==> config.mk <==
export PLATFORM = asap7
export DESIGN_NAME = ram_bus_arbiter_flat
export DESIGN_NICKNAME = d
export VERILOG_FILES = /design/src/rtl/ram_bus_arbiter_pkg.sv /design/src/rtl/ram_bus_arbiter_if.sv /design/src/rtl/ram_bus_arbiter_rr_pick2.sv /design/src/rtl/ram_bus_arbiter.sv /design/src/flat_wrapper.sv
export SDC_FILE = /design/constraint.sdc
export NUM_CORES = 1
export LEC_CHECK = 0
export ABC_AREA = 1
export BUFFER_PORTS_ARGS = -buffer_cell BUFx2_ASAP7_75t_R
export CAP_MARGIN = 20
export CELL_PAD_IN_SITES_DETAIL_PLACEMENT = 1
export CELL_PAD_IN_SITES_GLOBAL_PLACEMENT = 2
export CORE_UTILIZATION = 23
export CORNER = TC
export DETAILED_ROUTE_END_ITERATION = 12
export GPL_TIMING_DRIVEN = 0
export PLACE_DENSITY_LB_ADDON = 0.15
export SETUP_SLACK_MARGIN = 2.0
export SYNTH_ARGS = -nofsm -noshare
export SYNTH_HDL_FRONTEND = slang
export SYNTH_HIERARCHICAL = 1
export SYNTH_MINIMUM_KEEP_SIZE = 0
export SYNTH_SLANG_ARGS = --single-unit
==> constraint.sdc <==
# times in ps, capacitances in fF
create_clock -name clk -period 250 [get_ports clk]
set_clock_uncertainty 20 [all_clocks]
set_input_delay 12.5 -clock clk [delete_from_list [all_inputs] [get_ports clk]]
set_output_delay 12.5 -clock clk [all_outputs]
set_load 0.5 [all_outputs]
==> src/rtl/ram_bus_arbiter_pkg.sv <==
// rtl/ram_bus_arbiter_pkg.sv - shared RAM bus constants and arbiter types
package ram_bus_arbiter_pkg;

    typedef enum logic {
        MODE_READ  = 1'b0,
        MODE_WRITE = 1'b1
    } bus_mode_e;

    localparam logic PORT_CPU = 1'b0;
    localparam logic PORT_AUX = 1'b1;

    // In-flight transaction tag carried alongside the RAM access
    typedef struct packed {
        logic is_read;
        logic port;
    } tag_t;

endpackage

==> src/rtl/ram_bus_arbiter_if.sv <==
// rtl/ram_bus_arbiter_if.sv - requester handshakes and RAM port bundle for the arbiter
interface ram_bus_arbiter_if #(
    parameter int ADDR_W = 16,
    parameter int DATA_W = 16
);
    logic              req0_valid;
    logic              req0_we;
    logic [ADDR_W-1:0] req0_addr;
    logic [DATA_W-1:0] req0_wdata;
    logic              req0_ready;
    logic              req0_rvalid;

    logic              req1_valid;
    logic              req1_we;
    logic [ADDR_W-1:0] req1_addr;
    logic [DATA_W-1:0] req1_wdata;
    logic              req1_ready;
    logic              req1_rvalid;

    logic [DATA_W-1:0] rdata;

    logic              ram_bus_mode;
    logic [ADDR_W-1:0] ram_addr;
    logic [DATA_W-1:0] ram_write_data;
    logic [DATA_W-1:0] ram_read_data;

    modport slave (
        input  req0_valid, req0_we, req0_addr, req0_wdata,
        input  req1_valid, req1_we, req1_addr, req1_wdata,
        input  ram_read_data,
        output req0_ready, req0_rvalid, req1_ready, req1_rvalid,
        output rdata, ram_bus_mode, ram_addr, ram_write_data
    );

    modport master (
        output req0_valid, req0_we, req0_addr, req0_wdata,
        output req1_valid, req1_we, req1_addr, req1_wdata,
        output ram_read_data,
        input  req0_ready, req0_rvalid, req1_ready, req1_rvalid,
        input  rdata, ram_bus_mode, ram_addr, ram_write_data
    );

endinterface

==> src/rtl/ram_bus_arbiter_rr_pick2.sv <==
// rtl/ram_bus_arbiter_rr_pick2.sv - combinational two-way grant pick (round-robin or fixed priority)
module rr_pick2 #(
    parameter int FIXED_PRIO = 0
) (
    input  logic valid0,
    input  logic valid1,
    input  logic ptr,
    input  logic force1,
    output logic gnt0,
    output logic gnt1
);

    logic prefer1;

    // Only the tie case consults the preference; a lone requester always wins
    assign prefer1 = (FIXED_PRIO != 0) ? force1 : (ptr | force1);

    always_comb begin
        gnt0 = 1'b0;
        gnt1 = 1'b0;
        if (valid0 && valid1) begin
            gnt1 = prefer1;
            gnt0 = ~prefer1;
        end else begin
            gnt0 = valid0;
            gnt1 = valid1;
        end
    end

endmodule

==> src/rtl/ram_bus_arbiter.sv <==
// rtl/ram_bus_arbiter.sv - two-port pipelined arbiter in front of the single-port RAM wrapper
module ram_bus_arbiter
    import ram_bus_arbiter_pkg::*;
#(
    parameter int FIXED_PRIO = 0,
    parameter int STARVE_MAX = 8,
    parameter int ADDR_W     = 16,
    parameter int DATA_W     = 16
) (
    input  logic              clk,
    input  logic              reset,
    ram_bus_arbiter_if.slave  bus
);

    localparam logic [7:0] STARVE_LIM = 8'(STARVE_MAX);

    logic              ptr_q, ptr_d;
    logic [7:0]        starve_q, starve_d;
    logic              mode_q, mode_d;
    logic [ADDR_W-1:0] addr_q, addr_d;
    logic [DATA_W-1:0] wdata_q, wdata_d;
    tag_t              tag1_q, tag1_d;
    tag_t              tag2_q, tag2_d;

    logic v0, v1, force_p1, gnt0, gnt1, accept, sel_we;

    // Masking valids keeps both ready low for the whole reset window
    assign v0       = bus.req0_valid & ~reset;
    assign v1       = bus.req1_valid & ~reset;
    assign force_p1 = (FIXED_PRIO != 0) && (starve_q == STARVE_LIM);

    rr_pick2 #(
        .FIXED_PRIO (FIXED_PRIO)
    ) u_pick (
        .valid0 (v0),
        .valid1 (v1),
        .ptr    (ptr_q),
        .force1 (force_p1),
        .gnt0   (gnt0),
        .gnt1   (gnt1)
    );

    assign accept = gnt0 | gnt1;
    assign sel_we = gnt1 ? bus.req1_we : bus.req0_we;

    always_comb begin
        ptr_d    = ptr_q;
        starve_d = starve_q;
        mode_d   = MODE_READ;
        addr_d   = addr_q;
        wdata_d  = wdata_q;
        tag1_d   = '{is_read: accept & ~sel_we, port: gnt1};
        tag2_d   = tag1_q;

        if (accept) begin
            ptr_d   = ~gnt1;
            addr_d  = gnt1 ? bus.req1_addr  : bus.req0_addr;
            wdata_d = gnt1 ? bus.req1_wdata : bus.req0_wdata;
            mode_d  = sel_we ? MODE_WRITE : MODE_READ;
        end

        if (!bus.req1_valid || gnt1) begin
            starve_d = 8'd0;
        end else if (starve_q != STARVE_LIM) begin
            starve_d = starve_q + 8'd1;
        end
    end

    always_ff @(posedge clk) begin
        if (reset) begin
            ptr_q    <= PORT_CPU;
            starve_q <= 8'd0;
            mode_q   <= MODE_READ;
            addr_q   <= '0;
            wdata_q  <= '0;
            tag1_q   <= '0;
            tag2_q   <= '0;
        end else begin
            ptr_q    <= ptr_d;
            starve_q <= starve_d;
            mode_q   <= mode_d;
            addr_q   <= addr_d;
            wdata_q  <= wdata_d;
            tag1_q   <= tag1_d;
            tag2_q   <= tag2_d;
        end
    end

    assign bus.req0_ready     = gnt0;
    assign bus.req1_ready     = gnt1;
    assign bus.req0_rvalid    = tag2_q.is_read && (tag2_q.port == PORT_CPU);
    assign bus.req1_rvalid    = tag2_q.is_read && (tag2_q.port == PORT_AUX);
    assign bus.rdata          = bus.ram_read_data;
    assign bus.ram_bus_mode   = mode_q;
    assign bus.ram_addr       = addr_q;
    assign bus.ram_write_data = wdata_q;

endmodule

==> src/flat_wrapper.sv <==
// flat-port wrapper written by rule: the top's interface ports become plain ports
module ram_bus_arbiter_flat import ram_bus_arbiter_pkg::*;
#(
    parameter int FIXED_PRIO = 0,
    parameter int STARVE_MAX = 8,
    parameter int ADDR_W     = 16,
    parameter int DATA_W     = 16
)
  (clk, reset, bus_req0_valid, bus_req0_we, bus_req0_addr, bus_req0_wdata, bus_req1_valid, bus_req1_we, bus_req1_addr, bus_req1_wdata, bus_ram_read_data, bus_req0_ready, bus_req0_rvalid, bus_req1_ready, bus_req1_rvalid, bus_rdata, bus_ram_bus_mode, bus_ram_addr, bus_ram_write_data);
  ram_bus_arbiter_if #(.ADDR_W(ADDR_W), .DATA_W(DATA_W)) bus_i ();
  input  logic clk;
  input  logic reset;
  input wire logic [$bits(bus_i.req0_valid)-1:0] bus_req0_valid;
  input wire logic [$bits(bus_i.req0_we)-1:0] bus_req0_we;
  input wire logic [$bits(bus_i.req0_addr)-1:0] bus_req0_addr;
  input wire logic [$bits(bus_i.req0_wdata)-1:0] bus_req0_wdata;
  input wire logic [$bits(bus_i.req1_valid)-1:0] bus_req1_valid;
  input wire logic [$bits(bus_i.req1_we)-1:0] bus_req1_we;
  input wire logic [$bits(bus_i.req1_addr)-1:0] bus_req1_addr;
  input wire logic [$bits(bus_i.req1_wdata)-1:0] bus_req1_wdata;
  input wire logic [$bits(bus_i.ram_read_data)-1:0] bus_ram_read_data;
  output wire logic [$bits(bus_i.req0_ready)-1:0] bus_req0_ready;
  output wire logic [$bits(bus_i.req0_rvalid)-1:0] bus_req0_rvalid;
  output wire logic [$bits(bus_i.req1_ready)-1:0] bus_req1_ready;
  output wire logic [$bits(bus_i.req1_rvalid)-1:0] bus_req1_rvalid;
  output wire logic [$bits(bus_i.rdata)-1:0] bus_rdata;
  output wire logic [$bits(bus_i.ram_bus_mode)-1:0] bus_ram_bus_mode;
  output wire logic [$bits(bus_i.ram_addr)-1:0] bus_ram_addr;
  output wire logic [$bits(bus_i.ram_write_data)-1:0] bus_ram_write_data;
  assign bus_i.req0_valid = bus_req0_valid;
  assign bus_i.req0_we = bus_req0_we;
  assign bus_i.req0_addr = bus_req0_addr;
  assign bus_i.req0_wdata = bus_req0_wdata;
  assign bus_i.req1_valid = bus_req1_valid;
  assign bus_i.req1_we = bus_req1_we;
  assign bus_i.req1_addr = bus_req1_addr;
  assign bus_i.req1_wdata = bus_req1_wdata;
  assign bus_i.ram_read_data = bus_ram_read_data;
  assign bus_req0_ready = bus_i.req0_ready;
  assign bus_req0_rvalid = bus_i.req0_rvalid;
  assign bus_req1_ready = bus_i.req1_ready;
  assign bus_req1_rvalid = bus_i.req1_rvalid;
  assign bus_rdata = bus_i.rdata;
  assign bus_ram_bus_mode = bus_i.ram_bus_mode;
  assign bus_ram_addr = bus_i.ram_addr;
  assign bus_ram_write_data = bus_i.ram_write_data;
  ram_bus_arbiter #(.FIXED_PRIO(FIXED_PRIO), .STARVE_MAX(STARVE_MAX), .ADDR_W(ADDR_W), .DATA_W(DATA_W)) u_core (.clk(clk), .reset(reset), .bus(bus_i));
endmodule
==> run_results.csv, run 1 <==
group,metric,value,unit
global_route,track_usage,0.0617,
place,numPortBuffers,121,
route,first_pass_iters,3,
floorplanning,dieHeight,13.7,um
power,p_total,502,uW
run_status,status,"complete, no violations",
global_route,grt_max_degree,13,
route,initialDrtViolationCount,31,
floorplanning,fp-row-count,42,
route,drt.antenna.violating_nets,0,
cells_and_area,final_common_cell,"BUFx2",
setup_path,arrival,211,ps
cells_and_area,finish.instance_area,58.2,sq um
timing,fmax,4.10,GHz
setup_path,critPathTopFamily,"buffers and inverters",
cells_and_area,diodes,0,
cells_and_area,fin_nets,658,
floorplanning,die-area,187,sq um
cts,cts_tree,"built",
route,wl_per_cell,1.61,um
cts,clkLatencyLatePin,56,ps
worst_hold_path,min_path_type,"primary input to flop",
setup_path,r2r-start,"u_core/ptr_q",
yosys,synth_largest_area_cell,"DFFHQNx1",
setup_path,cp-end-kind,"output port",
power,ir_worst_vdd,0.00281,V
timing,worstMarginPinSlew,68.7,ps
power,p_per_area,8640,nW/um^2
yosys,synth.area.top_cells,"DFFHQNx1 (35%), AOI21x1 (25%), AND2x2 (9.8%), OR3x1 (8.9%), BUFx2 (5.6%)",
floorplanning,start_util,0.238,
timing,hold_viol,0,
cells_and_area,mostFrequentLayoutCells,"BUFx2 (308), AOI21x1 (66), INVx1 (38), DFFHQNx1 (38), AND2x2 (35)",
global_route,gr-total-overflow,0,
floorplanning,io_pins,139,
yosys,synth-seq-area-share,0.353,
yosys,syn_inst,262,
setup_path,critPathBufInv,4,
yosys,yosys.cell_types.count,18,
yosys,syn_avg_cell_area,0.120,sq um
setup_path,crit_fanout,5,
route,wirelength,1060,um
global_route,grt_pass1_wl,1430,um
job,cap_violations,0,
global_route,grt_pass1_vias,3300,
timing,setup_viol_count_final,0,
cts,cts_buffers,5,
cts,clockBufferDepth,2,
route,drc_errors,0,
timing,drv_slew,0,
cts,clk_pin_slew,25,ps
timing,period_share,0.975,
cells_and_area,synthToLayoutAreaGrowth,85.4,%
setup_path,rr_worst_depth,10,
cts,cts_max_level,2,
cts,cts_sinks,38,
place,dpl_cell_area,42.7,sq um
cells_and_area,drive_gt1_frac,0.674,
timing,final.min_clock_period,244,ps
setup_path,critPathLaunch,"u_core/ptr_q",
route,vias,3334,
setup_path,path_cells,"INVx2, INVx2, NAND2x1, AOI21x1, BUFx6f, BUFx6f",
setup_path,crit_end,"bus_req0_ready",
yosys,ys_ff_latch,38,
place,dp_hpwl,660,um
yosys,synth_top_cell_area_share,0.353,
setup_path,criticalPathCategory,"flop to output port",
setup_path,cp.required,218,ps
yosys,yosys_warnings,34,
cts,cts_root_buffer,"BUFx4",
timing,slew_headroom,0.785,
route,via_per_inst,5.07,
setup_path,rrSetupSlack,7,ps
setup_path,cp_slowest_cell,"DFFHQNx1",
setup_path,rr_endpoint,"u_core/bus.ram_write_data[1]",
setup_path,path_depth,6,
place,gp_congestion,0.525,
floorplanning,die_w,13.7,um
floorplanning,core-area,132,sq um
timing,rsz0062_at_grt,"yes",
setup_path,cp-start-kind,"flop",
power,leakage,0.0559,uW
yosys,synthesis.area,31.4,sq um
setup_path,slowest_delay,58,ps
timing,fin_hold_ws,4.36,ps
metrics by stage:
stage	util	worst slack, ps	setup TNS, ps	cells
after detailed placement	0.324	-26.9	-771	468
final	0.442	6.24	0	657
after floorplan	-	3.84	0	263
after CTS	0.393	2.02	0	583
after global placement	0.324	-25.3	-763	468
after global routing	0.442	-2.63	-22.5	657
layout make-up:
cell class	count	area (sq um)
timing repair buffer	302	22.8
tie	2	0.0875
clock inverter	1	0.0729
buffer	33	3.92
inverter	44	2.06
fill	977	73.5
tap	84	2.45
clock buffer	7	0.919
multi-input combinational	146	14.8
sequential	38	11.1
state kept, by name, indices dropped and copies added (netlist names):
signal	flops
u_core/ptr_q	1
u_core/tag2_q	2
u_core/tag1_q	2
u_core/bus.ram_write_data	16
u_core/bus.ram_bus_mode	1
u_core/bus.ram_addr	16
per-layer routing:
layer / track usage / wire [um] / vias up
M3: 0.129 / 517 / 169
M5: 0.0277 / 79 / 0
M7: 0 / 0 / -
M4: 0.0270 / 82 / 87
M2: 0.117 / 376 / 1651
M1: - / - / 1427
M6: 0 / 0 / 0
worst min-delay path by stage:
| stage | slack, ps | cells after the start | startpoint | end |
|---|---|---|---|---|
| after detailed placement | 20 | 2 | reset | u_core/bus.ram_addr[0] |
| after CTS | -31 | 4 | bus_req1_addr[0] | u_core/bus.ram_addr[0] |
| after global routing | 4 | 6 | bus_req1_wdata[3] | u_core/bus.ram_write_data[3] |
| after floorplan | 1 | 2 | bus_req0_addr[0] | u_core/bus.ram_addr[0] |
| after global placement | 19 | 2 | reset | u_core/bus.ram_addr[0] |
| final | 4 | 6 | bus_req1_addr[1] | u_core/bus.ram_addr[1] |
what timing repair did:
action,CTS,global route
pin swaps,3,29
hold buffers,102,67
hold endpoints to repair,38,33
setup buffers,4,4
cloned,1,3
setup endpoints to repair,33,33
resized for setup,5,15
synthesized netlist by cell type:
cell      instances
AOI21x1          66
INVx1            40
DFFHQNx1         38
AND2x2           35
OR3x1            32
BUFx2            24
NOR2x1            7
BUFx12f           4
BUFx6f            3
BUFx3             2
INVx2             2
INVx3             2
NAND2x1           2
AO21x1            1
NOR2x2            1
OA211x2           1
OAI21x1           1
TIELOx1           1
kinds of logic after synthesis:
| kind of cell | after synthesis | synth area share |
|---|---|---|
| and+or+nand+nor | 77 | 0.217 |
| buffers and inverters | 77 | 0.173 |
| DFF | 38 | 0.353 |
| AOI/OAI and AO/OA | 69 | 0.256 |
| other | 1 | 0.00139 |
where the power goes:
part           total (uW)  switching [uW]  internal [uW]
Combinational         169            65.4            103
Clock                 133            62.2           71.2
Sequential            200            6.10            194
worst register-to-register path: stages, from the launching register on:
cell	delay, ps
DFFHQNx1	58
INVx2	14
INVx2	9
NAND2x1	9
AOI21x1	22
INVx3	14
NOR2x2	17
BUFx6f	23
BUFx12f	18
AOI21x1	15
AOI21x1	12
No activity file was read; power rests on OpenSTA's default activity.
==> run 2: changes to the inputs <==
--- a/config.mk
+++ b/config.mk
@@ -10,7 +10,7 @@
 export CAP_MARGIN = 20
 export CELL_PAD_IN_SITES_DETAIL_PLACEMENT = 1
 export CELL_PAD_IN_SITES_GLOBAL_PLACEMENT = 2
-export CORE_UTILIZATION = 23
+export CORE_UTILIZATION = 26
 export CORNER = TC
 export DETAILED_ROUTE_END_ITERATION = 12
 export GPL_TIMING_DRIVEN = 0
==> constraint.sdc (replaced) <==
# times in ps, capacitances in fF
create_clock -name clk -period 280 [get_ports clk]
set_clock_uncertainty 20 [all_clocks]
set_input_delay 14 -clock clk [delete_from_list [all_inputs] [get_ports clk]]
set_output_delay 14 -clock clk [all_outputs]
set_load 0.5 [all_outputs]
==> run_results.csv, run 2 (synthesized netlist as in run 1, its figures left out) <==
group,metric,value,unit
floorplanning,io_pins,139,
setup_path,cp-end-kind,"flop",
global_route,grt_pass1_wl,1440,um
setup_path,arrival,294,ps
setup_path,criticalPathCategory,"flop to flop",
floorplanning,die-area,169,sq um
cts,cts_root_buffer,"BUFx4",
cts,cts_sinks,38,
cts,clk_pin_slew,23,ps
setup_path,cp-start-kind,"flop",
cts,ctsResizeCount,0,
floorplanning,fp-row-count,40,
cells_and_area,synthToLayoutAreaGrowth,78.7,%
global_route,track_usage,0.0661,
power,p_per_area,7690,nW/um^2
timing,drv_slew,0,
floorplanning,core-area,118,sq um
power,leakage,0.0521,uW
route,routed.top_layer,"M5",
run_status,status,"complete, no violations",
cts,clockBufferDepth,2,
cells_and_area,mostFrequentLayoutCells,"BUFx2 (313), AOI21x1 (66), INVx1 (40)",
place,numPortBuffers,121,
floorplanning,start_util,0.266,
route,drt.antenna.violating_nets,0,
cts,cts_tree,"built",
timing,final.min_clock_period,267,ps
timing,hold_viol,0,
timing,worstMarginPinSlew,75.8,ps
cells_and_area,final_common_cell,"BUFx2",
route,wirelength,1000,um
timing,fmax,3.74,GHz
route,initialDrtViolationCount,26,
route,wl_per_cell,1.56,um
setup_path,cp.required,307,ps
place,gp_congestion,0.513,
worst_hold_path,min_path_type,"primary input to flop",
global_route,gr-total-overflow,0,
setup_path,crit_fanout,10,
timing,fin_hold_ws,5.47,ps
global_route,grt_pass1_vias,3339,
cells_and_area,diodes,0,
route,routedLengthm2,346,um
cts,cts_max_level,2,
timing,period_share,0.955,
place,dp_hpwl,648,um
route,drc_errors,0,
cts,cts_buffers,5,
route,first_pass_iters,3,
timing,setup_viol_count_final,0,
global_route,grt_max_degree,12,
route,vias,3288,
route,m3_length,501,um
route,dr_wl_m4,85,um
floorplanning,dieHeight,13.0,um
timing,slew_headroom,0.763,
cts,clkLatencyLatePin,55,ps
cells_and_area,fin_nets,648,
floorplanning,die_w,13.0,um
cells_and_area,nFillCells,925,
cells_and_area,drive_gt1_frac,0.664,
job,cap_violations,0,
power,p_total,431,uW
power,ir_worst_vdd,0.00264,V
route,via_per_inst,5.11,
timing,rsz0062_at_grt,"yes",
[run 2: layout make-up]
cell class | count | area [sq um] | area share
buffer | 33 | 3.41 | 0.0609
clock buffer | 8 | 0.904 | 0.0161
inverter | 44 | 2.01 | 0.0359
multi-input combinational | 146 | 14.8 | 0.264
sequential | 38 | 11.1 | 0.198
tap | 80 | 2.33 | 0.0416
tie | 2 | 0.0875 | 0.00156
timing repair buffer | 292 | 21.4 | 0.382
[run 2: routing by layer]
layer | GRT usage | up-vias
M1 | - | 1407
M7 | 0 | -
M5 | 0.0282 | 0
M2 | 0.125 | 1628
M4 | 0.0311 | 81
M6 | 0 | 0
M3 | 0.138 | 172
[run 2: worst max-delay path, cell delays in order (launching register included)]
cell and delay, ps:
DFFHQNx1 52, INVx1 21, NOR2x1 18, AOI21x1 41, BUFx3 41, NAND2x1 12
BUFx2 20, OAI21x1 10, AND2x2 22
[run 2: path summary, 6_finish.rpt]
| kind | startpoint | end | slack, ps | cells past startpoint |
|---|---|---|---|---|
| max | u_core/ptr_q | u_core/bus.ram_bus_mode | 13 | 8 |
| min | bus_req1_addr[0] | u_core/bus.ram_addr[0] | 5 | 6 |
| max reg2reg | u_core/ptr_q | u_core/bus.ram_bus_mode | 13 | 8 |
| min reg2reg | u_core/tag1_q[1] | u_core/tag2_q[1] | 30 | 1 |
[run 2: repair_timing]
action | CTS | global route
hold buffers | 101 | 66
hold endpoints to repair | 38 | 32
setup endpoints to repair | 0 | 30
setup buffers | 0 | 4
[run 2: power by group]
group / internal, uW / switching (uW) / total (uW)
Sequential: 174 / 5.49 / 179
Combinational: 85.0 / 56.0 / 141
Clock: 57.2 / 53.7 / 111
Total: 316 / 115 / 431
[run 2: metrics by stage]
| stage | setup slack, ps | utilization | std cells | TNS [ps] | instance area, sq um |
|---|---|---|---|---|---|
| after global placement | -3.22 | 0.361 | 464 | -58.9 | 42.6 |
| final | 12.5 | 0.476 | 643 | 0 | 56.0 |
| after global routing | 0.757 | 0.476 | 643 | 0 | 56.0 |
| after CTS | 7.82 | 0.431 | 573 | 0 | 50.8 |
| after floorplan | 27.0 | - | 263 | 0 | 31.4 |
| after detailed placement | -5.12 | 0.361 | 464 | -99.4 | 42.6 |
==> run 3: changes to the inputs <==
--- a/config.mk
+++ b/config.mk
@@ -10,11 +10,14 @@
 export CAP_MARGIN = 20
 export CELL_PAD_IN_SITES_DETAIL_PLACEMENT = 1
 export CELL_PAD_IN_SITES_GLOBAL_PLACEMENT = 2
+export CORE_ASPECT_RATIO = 0.7
 export CORE_UTILIZATION = 26
 export CORNER = TC
+export CTS_BUF_LIST = BUFx16f_ASAP7_75t_R
 export DETAILED_ROUTE_END_ITERATION = 12
 export GPL_TIMING_DRIVEN = 0
 export PLACE_DENSITY_LB_ADDON = 0.15
+export REMOVE_ABC_BUFFERS = 1
 export SETUP_SLACK_MARGIN = 2.0
 export SYNTH_ARGS = -nofsm -noshare
 export SYNTH_HDL_FRONTEND = slang
==> run_results.csv, run 3 (synthesized netlist as in run 1, its figures left out) <==
group,metric,value,unit
run_status,status,"complete, no violations",
setup_path,cp-start-kind,"flop",
place,dp_hpwl,573,um
cells_and_area,fin_nets,546,
worst_hold_path,min_path_type,"primary input to flop",
setup_path,r2r-start,"u_core/ptr_q",
route,first_pass_iters,4,
setup_path,cp.required,289,ps
route,wirelength,889,um
setup_path,slowest_delay,51,ps
setup_path,criticalPathCategory,"flop to flop",
place,numPortBuffers,106,
setup_path,cp-end-kind,"flop",
timing,drv_slew,0,
cts,cts_max_level,2,
timing,setup_viol_count_final,0,
worst_hold_path,hp-start,"bus_req1_addr[6]",
global_route,busiest_layer,"M2",
power,clkPwrFrac,0.389,
global_route,grt_util_m3,0.130,
power,combPwrFrac,0.239,
route,drc_errors,0,
timing,tns,0,ps
cts,cts_tree,"built",
cts,cts_buffers,5,
global_route,use_m2,0.135,
global_route,grt_max_degree,25,
cts,cts_root_buffer,"BUFx16f",
floorplanning,io_pins,139,
timing,rsz0062_at_grt,"no",
cells_and_area,final_common_cell,"BUFx2",
cts,clockBufferDepth,2,
timing,worstMarginPinSlew,154,ps
power,ir_worst_vdd,0.00291,V
floorplanning,dieHeight,11.2,um
setup_path,rrSetupSlack,16,ps
job,cap_violations,0,
power,switching_power,121,uW
cells_and_area,regArea,11.1,sq um
global_route,track_usage,0.0688,
timing,worst_slack,15.6,ps
floorplanning,core-area,116,sq um
power,pwr-share-seq,0.371,
floorplanning,die-area,169,sq um
floorplanning,start_util,0.269,
global_route,grt_pass1_wl,1450,um
setup_path,cp_slowest_cell,"DFFHQNx1",
place,dp.cells,408,
route,wl_per_cell,1.69,um
global_route,grt_pass1_vias,3093,
power,p_sw_frac,0.247,
cts,clk_pin_slew,10,ps
cts,cts_sinks,38,
timing,fmax,3.78,GHz
floorplanning,fp-row-count,33,
setup_path,rr_worst_depth,9,
global_route,grtUsagem4,0.0442,
timing,period_share,0.944,
cells_and_area,multi_input_area,15.0,sq um
setup_path,path_cells,"INVx2, INVx2, NAND2x1, AOI21x1, BUFx3, BUFx6f, OR3x1, AOI21x1, BUFx2",
power,p_per_area,10000,nW/um^2
route,initialDrtViolationCount,34,
worst_hold_path,hold_end,"u_core/bus.ram_addr[6]",
timing,final.min_clock_period,264,ps
cells_and_area,fin_util,0.421,
timing,hold_viol,0,
setup_path,crit_fanout,16,
cells_and_area,nFillCells,824,
floorplanning,die_w,15.1,um
setup_path,arrival,273,ps
cells_and_area,drive_gt1_frac,0.590,
setup_path,rr_endpoint,"u_core/bus.ram_addr[15]",
cells_and_area,mostFrequentLayoutCells,"BUFx2 (207), AOI21x1 (66), INVx1 (40)",
cells_and_area,finalNonFillerCells,527,
route,drt.antenna.violating_nets,0,
timing,slew_headroom,0.518,
place,pre_cts_slack,-188,ps
power,leakage,0.0467,uW
route,via_per_inst,5.37,
cells_and_area,diodes,0,
power,p_int,369,uW
place,gp_congestion,0.517,
cts,clkLatencyLatePin,40,ps
global_route,gr-total-overflow,0,
route,vias,2828,
cells_and_area,synthToLayoutAreaGrowth,56.3,%
worst_hold_path,whs_path_depth,5,
## run 3: changes by cell type in the layout (fill, tap and decap cells not counted), sizes merged
cell,delta
BUF,-106
INV,+3
NOR2,+1
## run 3: layout make-up
type	instances	share of cell area
Tap cell	66	0.0393
Clock inverter	3	0.00327
Sequential cell	38	0.226
Tie cell	2	0.00179
Timing Repair Buffer	222	0.350
Inverter	44	0.0414
Clock buffer	5	0.0327
Multi-Input combinational cell	147	0.305
## run 3: critical path: cells and delay by family, from the launching register on
family	cells	cell delay, ps
compound gates	2	27
buf+inv	5	102
flops	1	51
simple gates	2	48
## run 3: how the worst max path moves through the flow
stage                                          to          from  slack (ps)  depth (start not counted)
final                     u_core/bus.ram_addr[15]  u_core/ptr_q          16                          9
after global routing       u_core/bus.ram_addr[8]  u_core/ptr_q           3                         11
after CTS                          bus_req1_ready  u_core/ptr_q           7                          6
after detailed placement  u_core/bus.ram_addr[11]         reset        -188                          9
after global placement    u_core/bus.ram_addr[11]         reset        -427                          7
after floorplan            u_core/bus.ram_addr[0]  u_core/ptr_q        -183                          6
## run 3: power groups by stage
stage	combinational, uW	clock [uW]	sequential (uW)
finish	117	191	182
global route	125	200	182
CTS	118	195	182
detailed placement	89.4	0	186
global placement	86.0	0	185
floorplan	45.9	0	185
## run 3: metrics by stage
| stage | cell area [sq um] | hold slack, ps | total power [uW] |
|---|---|---|---|
| final | 49.0 | 7.10 | 490 |
| after floorplan | 28.0 | -11.3 | 231 |
| after detailed placement | 38.7 | 8.03 | 275 |
| after CTS | 48.9 | -6.31 | 495 |
| after global placement | 37.6 | 8.03 | 271 |
| after global routing | 49.0 | 7.11 | 508 |
## run 3: repair_timing
action                                 4_1_cts  5_1_grt
endpoints found under the hold margin       37        1
pin swaps                                    3        3
setup endpoints to repair                   38       21
cloned                                       1        0
setup buffers                                7        2
hold buffers                               101        1
resized for setup                            6        1
## run 3: routing by layer
| layer | vias up | routed length, um |
|---|---|---|
| M1 | 1204 | - |
| M5 | 14 | 54 |
| M6 | 0 | 10 |
| M7 | - | 0 |
| M2 | 1388 | 335 |
| M4 | 69 | 111 |
| M3 | 153 | 377 |
